`src/rtl/ofdm_symbol_framer.sv`:
```
// OFDM frame sequencer: opens an nsym-symbol window on sync_start and re-frames the sample stream per symbol.
// Define OFDM_FRAMER_CP_STRIP_EN to drop cyclic-prefix samples and emit only the FFT_LEN useful samples.
module ofdm_symbol_framer #(
   parameter int unsigned DATA_W  = 32,
   parameter int unsigned CP_LEN  = 256,
   parameter int unsigned FFT_LEN = 1024,
   parameter int unsigned CNT_W   = 16
) (
   input  logic              clock_clk,
   input  logic              reset_reset_n,
   input  logic              sync_start,
   input  logic [7:0]        cfg_nsym,
   input  logic [DATA_W-1:0] asi_in0_data,
   input  logic              asi_in0_valid,
   output logic              asi_in0_ready,
   output logic [DATA_W-1:0] aso_out0_data,
   output logic              aso_out0_valid,
   input  logic              aso_out0_ready,
   output logic              aso_out0_startofpacket,
   output logic              aso_out0_endofpacket,
   output logic              busy,
   output logic [7:0]        sym_index,
   output logic              frame_done,
   output logic              err_sync_busy
);

   typedef enum logic [1:0] {IDLE, RUN, DRAIN} state_t;

   localparam logic [CNT_W-1:0] LAST_SAMP = CNT_W'(CP_LEN + FFT_LEN - 1);

   state_t           state, state_nxt;
   logic [7:0]       nsym;
   logic [CNT_W-1:0] samp_cnt;
   logic             in_beat, out_beat, load, fwd;
   logic             samp_last, sym_last, frame_end, sync_accept;
   logic [CNT_W-1:0] sop_samp;

`ifdef OFDM_FRAMER_CP_STRIP_EN
   // CP samples are consumed under the normal handshake but never reach the output register.
   assign fwd      = (samp_cnt >= CNT_W'(CP_LEN));
   assign sop_samp = CNT_W'(CP_LEN);
`else
   assign fwd      = 1'b1;
   assign sop_samp = '0;
`endif

   assign in_beat     = asi_in0_valid & asi_in0_ready;
   assign out_beat    = aso_out0_valid & aso_out0_ready;
   assign samp_last   = (samp_cnt == LAST_SAMP);
   assign sym_last    = (sym_index == (nsym - 8'd1));
   assign load        = in_beat && (state == RUN) && fwd;
   assign frame_end   = (state == DRAIN) && out_beat && aso_out0_endofpacket;
   assign sync_accept = (state == IDLE) && sync_start && (cfg_nsym != 8'd0);

   always_ff @(posedge clock_clk or negedge reset_reset_n) begin
      if (!reset_reset_n) state <= IDLE;
      else                state <= state_nxt;
   end

   always_comb begin
      state_nxt = state;
      unique case (state)
         IDLE:    if (sync_accept) state_nxt = RUN;
         RUN:     if (in_beat && samp_last && sym_last) state_nxt = DRAIN;
         DRAIN:   if (frame_end) state_nxt = IDLE;
         default: state_nxt = IDLE;
      endcase
   end

   always_comb begin
      asi_in0_ready = 1'b0;
      busy          = 1'b0;
      unique case (state)
         IDLE:    asi_in0_ready = reset_reset_n;
         RUN: begin
            asi_in0_ready = !aso_out0_valid | aso_out0_ready;
            busy          = 1'b1;
         end
         DRAIN:   busy = 1'b1;
         default: ;
      endcase
   end

   always_ff @(posedge clock_clk or negedge reset_reset_n) begin
      if (!reset_reset_n) begin
         nsym          <= '0;
         samp_cnt      <= '0;
         sym_index     <= '0;
         frame_done    <= 1'b0;
         err_sync_busy <= 1'b0;
      end else begin
         frame_done <= frame_end;
         if (sync_accept) begin
            nsym          <= cfg_nsym;
            samp_cnt      <= '0;
            sym_index     <= '0;
            err_sync_busy <= 1'b0;
         end else if (sync_start && (state != IDLE)) begin
            err_sync_busy <= 1'b1;
         end
         if (in_beat && (state == RUN)) begin
            if (samp_last) begin
               samp_cnt  <= '0;
               sym_index <= sym_index + 8'd1;
            end else begin
               samp_cnt <= samp_cnt + 1'b1;
            end
         end
         if (frame_end) sym_index <= '0;
      end
   end

   // One-deep output register; contents hold while stalled.
   always_ff @(posedge clock_clk or negedge reset_reset_n) begin
      if (!reset_reset_n) begin
         aso_out0_data          <= '0;
         aso_out0_valid         <= 1'b0;
         aso_out0_startofpacket <= 1'b0;
         aso_out0_endofpacket   <= 1'b0;
      end else if (load) begin
         aso_out0_data          <= asi_in0_data;
         aso_out0_valid         <= 1'b1;
         aso_out0_startofpacket <= (samp_cnt == sop_samp);
         aso_out0_endofpacket   <= samp_last;
      end else if (out_beat) begin
         aso_out0_valid <= 1'b0;
      end
   end

endmodule

```
`config.mk`:
```
export PLATFORM = asap7
export DESIGN_NAME = ofdm_symbol_framer
export DESIGN_NICKNAME = d
export VERILOG_FILES = /design/src/rtl/ofdm_symbol_framer.sv
export SDC_FILE = /design/constraint.sdc
export NUM_CORES = 1
export LEC_CHECK = 0
export ABC_AREA = 1
export ABC_CLOCK_PERIOD_IN_PS = 385
export BUFFER_PORTS_ARGS = -buffer_cell BUFx3_ASAP7_75t_R
export CORE_UTILIZATION = 44
export CORNER = TC
export CTS_CLUSTER_SIZE = 20
export DETAILED_ROUTE_END_ITERATION = 10
export GPL_TIMING_DRIVEN = 0
export PLACE_DENSITY_LB_ADDON = 0.1
export SLEW_MARGIN = 25
export SYNTH_ARGS = -nofsm -noshare
export SYNTH_HDL_FRONTEND = slang
export SYNTH_SLANG_ARGS = --single-unit
```
`constraint.sdc`:
```
# times in ps, capacitances in fF
create_clock -name clock_clk -period 385 [get_ports clock_clk]
set_input_delay 77 -clock clock_clk [delete_from_list [all_inputs] [get_ports clock_clk]]
set_output_delay 77 -clock clock_clk [all_outputs]
set_load 2 [all_outputs]
```
# Yosys cells after proc, flatten, opt, wreduce, memory -nomap -nowiden
# Index checks and enable logic that the tools add are counted.
# totals
reg_bits	71
in_bits	45
elab_cells	58
# op_classes
add_sub_neg	3
eq_ne	7
n_mux	17
n_bitwise	3
n_reduce_logical	18
# ops
operator	count
16-bit two-way mux	3
8-bit two-way mux	4
16-bit by 1-bit adder with 16-bit output, second input constant	1
16-bit by 11-bit equality test with 1-bit output, second input constant	1
16-bit zero test	1
8-bit by 1-bit adder with 8-bit output, second input constant	1
8-bit equality test	1
1-bit logical AND	8
2-bit nonzero test	4
8-bit nonzero test	1
8-bit by 1-bit subtractor with 8-bit output, second input constant	1
2-bit two-way mux	3
2-bit case mux with 3 select lines	1
1-bit two-way mux	5
2-bit inequality test, second input constant	2
3-bit AND reduction	1
1-bit AND	2
2-bit by 1-bit equality test with 1-bit output, second input constant	1
2-bit equality test, second input constant	1
2-bit zero test	1
2-bit by 1-bit inequality test with 1-bit output, second input constant	1
1-bit case mux with 2 select lines	1
2-bit OR reduction	1
1-bit zero test	1
1-bit OR	1

# Longest topological paths before layout
# depth
depth_word	8
depth_mapped	11

# Worst setup path before layout
# No wires, ideal clock.
# synth_timing
path_kind	input -> register
start	in cfg_nsym[3]
end	reg sym_index[1]
arrival_ps	273.7
slack_ps	83.3
path_stages	9
path_cell_list	NOR2x1 > NAND2x1 > OAI21x1 > INVx1 > NAND2x1 > INVx1 > BUFx2 > OR3x1 > AOI21x1
# synth_between
elab_chain_len	6
# synth_lines
element	line	text
start: declaration	12	input logic [7:0] cfg_nsym,
8-bit nonzero test *	53	assign sync_accept = (state == IDLE) && sync_start && (cfg_nsym != 8'd0);
1-bit logical AND *	53	
8-bit two-way mux *	93	if (sync_accept) begin
8-bit two-way mux	102	if (samp_last) begin
8-bit two-way mux *	101	if (in_beat && (state == RUN)) begin
8-bit two-way mux *	109	if (frame_end) sym_index <= '0;
end signal: assignment	104	sym_index <= sym_index + 8'd1;
end: declaration	22	output logic [7:0] sym_index,
# Every way passes the cells marked *; elsewhere a longest branch is shown, timed or not.
# A chain may end at the register's enable or synchronous reset.

# Final worst setup path
# layout_timing
start	reg state[1]
end	out busy
# layout_between
elab_chain_len	3
word_cells_on_any_way	4
# layout_lines
element	line	text
start: declaration	31	state_t state, state_nxt;
start signal: assignment	57	else state <= state_nxt;
2-bit by 1-bit equality test with 1-bit output / 2-bit equality test (equally long branches)	73	unique case (state)
2-bit OR reduction (no line) *	--	
1-bit two-way mux *	73	
end: declaration	21	output logic busy,
# Marked as above.

==> impl_metrics.xml <==
<?xml version="1.0" encoding="UTF-8"?>
<metrics>
  <group name="timing">
    <metric name="finalMaxSlewViolations" unit="">0</metric>
    <metric name="hold_violations" unit="">0</metric>
    <metric name="worst_margin_pin_slew" unit="ps">72.4</metric>
    <metric name="final_period_minus_worst_setup_slack" unit="ps">342</metric>
    <metric name="worst_clock_skew" unit="ps">4.00</metric>
    <metric name="slew_headroom" unit="">0.774</metric>
    <metric name="timing.final.setup_violations" unit="">0</metric>
    <metric name="final.period_utilization" unit="">0.889</metric>
    <metric name="whs" unit="ps">7.08</metric>
    <metric name="rsz0062_at_grt" unit="">false</metric>
    <metric name="achievable-frequency" unit="MHz">2920</metric>
  </group>
  <group name="floorplanning">
    <metric name="initial_standard_cell_utilization_of_the_core" unit="">0.456</metric>
    <metric name="ios" unit="">92</metric>
    <metric name="floorplan.die.height" unit="µm">13.4</metric>
    <metric name="core_footprint" unit="µm²">126</metric>
    <metric name="die-area" unit="µm²">180</metric>
    <metric name="num_rows" unit="">41</metric>
    <metric name="die_width" unit="µm">13.4</metric>
  </group>
  <group name="drt">
    <metric name="vias" unit="">4228</metric>
    <metric name="initialDrtViolationCount" unit="">81</metric>
    <metric name="route.antenna.remaining_nets" unit="">0</metric>
    <metric name="avgRoutedWirePerCell" unit="µm">1.69</metric>
    <metric name="route.detailed.vias_per_inst" unit="">6.15</metric>
    <metric name="m3_wl" unit="µm">529</metric>
    <metric name="drc_viols" unit="">0</metric>
    <metric name="wl_m4" unit="µm">94</metric>
    <metric name="wl_m2" unit="µm">473</metric>
    <metric name="detail_route.wirelength" unit="µm">1160</metric>
    <metric name="first_pass_iters" unit="">3</metric>
  </group>
  <group name="power">
    <metric name="p_per_area" unit="mW/mm²">4310</metric>
    <metric name="leakage" unit="nW">62.0</metric>
    <metric name="ir_worst_vdd" unit="V">0.00206</metric>
  </group>
  <group name="synth">
    <metric name="post_synth_inst_count" unit="">427</metric>
    <metric name="synth.yosys.warnings" unit="">1</metric>
    <metric name="synth.ff_latch_count" unit="">71</metric>
    <metric name="synth.yosys.seq_area_share" unit="">0.470</metric>
    <metric name="synthDistinctLibCells" unit="">29</metric>
    <metric name="syn_avg_cell_area" unit="µm²">0.134</metric>
    <metric name="netlist_area" unit="µm²">57.2</metric>
  </group>
  <group name="global_routing">
    <metric name="grt_pass1_wl" unit="µm">1860</metric>
    <metric name="grt_use_total" unit="">0.0813</metric>
    <metric name="grt_max_degree" unit="">73</metric>
    <metric name="vias_in_the_first_global_route" unit="">3933</metric>
    <metric name="grt.overflow.total" unit="">0</metric>
  </group>
  <group name="final_layout">
    <metric name="layout.nets" unit="">646</metric>
    <metric name="n_antenna_cell" unit="">0</metric>
    <metric name="area.growth.synth_to_final" unit="%">27.6</metric>
    <metric name="post_route_cells_drive_above_1_share" unit="">0.284</metric>
    <metric name="post_layout_nonfiller_instances" unit="">688</metric>
    <metric name="final_core_occ" unit="">0.582</metric>
  </group>
  <group name="worst_setup_path">
    <metric name="ff2ff_setup_slack" unit="ps">52</metric>
    <metric name="r2r-end" unit="">sym_index[5]$_DFF_PN0_</metric>
    <metric name="rr_startpoint" unit="">state[1]$_DFFE_PN0P_</metric>
    <metric name="cp_data_required_time" unit="ps">308</metric>
    <metric name="critPathMaxStageDelay" unit="ps">79</metric>
    <metric name="start_kind" unit="">register</metric>
    <metric name="timing.setup.critical_path_class" unit="">register to output pin</metric>
    <metric name="worstPathArrival" unit="ps">265</metric>
    <metric name="cp_slowest_cell" unit="">DFFASRHQNx1</metric>
    <metric name="crit_path_end_kind" unit="">output pin</metric>
    <metric name="reg2regPathDepth" unit="">9</metric>
    <metric name="worst-path-max-fanout" unit="">10</metric>
    <metric name="critical_path_cell_sequence" unit="">INVx2 &gt; NOR2x1 &gt; BUFx2 &gt; INVx1 &gt; NAND2x1 &gt; BUFx3</metric>
  </group>
  <group name="clock_network">
    <metric name="post_cts_resized" unit="">0</metric>
    <metric name="numCtsBuffers" unit="">9</metric>
    <metric name="clockRootBuffer" unit="">BUFx4</metric>
    <metric name="clkLatencyLatePin" unit="ps">63</metric>
    <metric name="postCtsSetupRepairBufs" unit="">0</metric>
    <metric name="clock_sink_count" unit="">71</metric>
    <metric name="cts-htree-levels" unit="">3</metric>
    <metric name="path_clk_slew" unit="ps">23</metric>
    <metric name="tritoncts" unit="">built</metric>
    <metric name="cts_hold_repair.buffers" unit="">0</metric>
    <metric name="ctsLongestPathBuffers" unit="">2</metric>
  </group>
  <group name="run_status">
    <metric name="outcome" unit="">finished clean</metric>
  </group>
  <group name="placement">
    <metric name="gpl.final_weighted_congestion" unit="">0.535</metric>
    <metric name="place.detailed.instances" unit="">670</metric>
    <metric name="hpwl" unit="µm">861</metric>
    <metric name="port_buffers" unit="">91</metric>
  </group>
  <group name="min_path">
    <metric name="holdCritPathClass" unit="">input port to asynchronous set/reset pin</metric>
  </group>
  <group name="run">
    <metric name="count_of_max_cap_constraint_violations" unit="">0</metric>
  </group>
</metrics>
layout by cell type (no fill, tap or decap), drive strengths merged, types with 3 or more instances in the layout:
cell       Yosys  routed
NOR3           3       3
AO21          50      50
AOI21         13      13
AO32           9       9
AND2          19      19
XOR2           6       6
INV           85      87
DFFASRHQN     71      71
TIEHI          1      71
OR3            5       5
NAND2         31      31
NOR2          40      40
OAI21          7       7
BUF           16     123
AND3          44      44
NAND3          8       8
OA21          11      11
worst max-delay path, delay by kind of cell (launching register included):
kind	cells	cell delay [ps]
buffers and inverters	4	90
flip-flops	1	79
AND/OR/NAND/NOR	2	32
synthesized netlist by cell type:
library cell	instances	area, µm²
AND2x2	17	1.49
AO21x1	50	4.37
AND5x1	1	0.117
AND2x4	2	0.292
NAND2x1	28	2.45
OA21x2	11	1.12
INVx2	2	0.117
AND4x1	2	0.204
INVx4	1	0.0875
NOR2x2	3	0.437
NOR2x1	37	3.24
AOI211x1	1	0.175
DFFASRHQNx1	71	26.9
BUFx3	1	0.0875
INVx1	82	3.59
OAI21x1	7	0.816
XOR2x2	6	0.962
BUFx2	15	1.09
AND3x1	44	3.85
AOI21x1	13	1.52
XNOR2x2	1	0.160
TIEHIx1	1	0.0437
AO32x1	9	1.05
NAND3x1	8	1.28
NOR3x1	3	0.481
NAND2x2	3	0.437
AOI22x1	2	0.292
OR3x1	5	0.437
OA211x2	1	0.117
flip-flops by register name, summed over array words and instances, names as in the netlist:
register	flops
aso_out0_startofpacket	1
state	2
nsym	8
aso_out0_valid	1
aso_out0_endofpacket	1
err_sync_busy	1
samp_cnt	16
frame_done	1
aso_out0_data	32
sym_index	8
metal layers:
layer | GRT usage | vias to the layer above | part of all wire
M1 | - | 1642 | -
M2 | 0.186 | 2282 | 0.41
M3 | 0.153 | 236 | 0.46
M4 | 0.0227 | 68 | 0.081
M5 | 0.0410 | 0 | 0.054
M6 | 0 | 0 | 0
M7 | 0 | - | 0
where the power goes:
group          switching (mW)  internal (mW)
combinational          0.0171         0.0144
sequential           0.000877          0.130
clock                  0.0755         0.0771
cells by family (layout without fill, tap and decap cells):
logic type / Yosys count / count (layout) / synth area share
buf+inv: 101 / 210 / 0.0869
simple gates: 153 / 153 / 0.257
flops: 71 / 71 / 0.470
xor+xnor: 7 / 7 / 0.0196
other cells: 1 / 71 / 0.000764
compound gates: 94 / 94 / 0.165
worst max path at each step:
stage / from / endpoint / depth (start not counted)
after floorplan: cfg_nsym[3] / sym_index[1]$_DFF_PN0_ / 9
after global placement: reset_reset_n / sym_index[5]$_DFF_PN0_ / 9
after detailed placement: reset_reset_n / sym_index[5]$_DFF_PN0_ / 9
after CTS: reset_reset_n / sym_index[5]$_DFF_PN0_ / 9
after global routing: state[1]$_DFFE_PN0P_ / busy / 6
final: state[1]$_DFFE_PN0P_ / busy / 6
final cells by class:
cell class / instances / area, µm²
Fill cell: 722 / 52.5
Sequential cell: 71 / 26.9
Multi-Input combinational cell: 254 / 25.3
Timing Repair Buffer: 93 / 8.60
Inverter: 85 / 3.79
Tie cell: 71 / 3.11
Tap cell: 82 / 2.39
Clock buffer: 14 / 1.62
Buffer: 16 / 1.18
Clock inverter: 2 / 0.146
metrics by stage:
step / total power [mW] / TNS (ps) / area [µm²] / setup WS [ps]
5_1_grt: 0.327 / 0 / 73.0 / 27.5
6_report: 0.315 / 0 / 73.0 / 42.8
3_3_place_gp: 0.164 / -614 / 70.6 / -36.5
3_5_place_dp: 0.164 / -891 / 70.6 / -44.7
2_1_floorplan: 0.147 / 0 / 60.3 / 83.3
4_1_cts: 0.316 / 0 / 72.4 / 31.8
No activity file was read; power rests on OpenSTA's default activity.
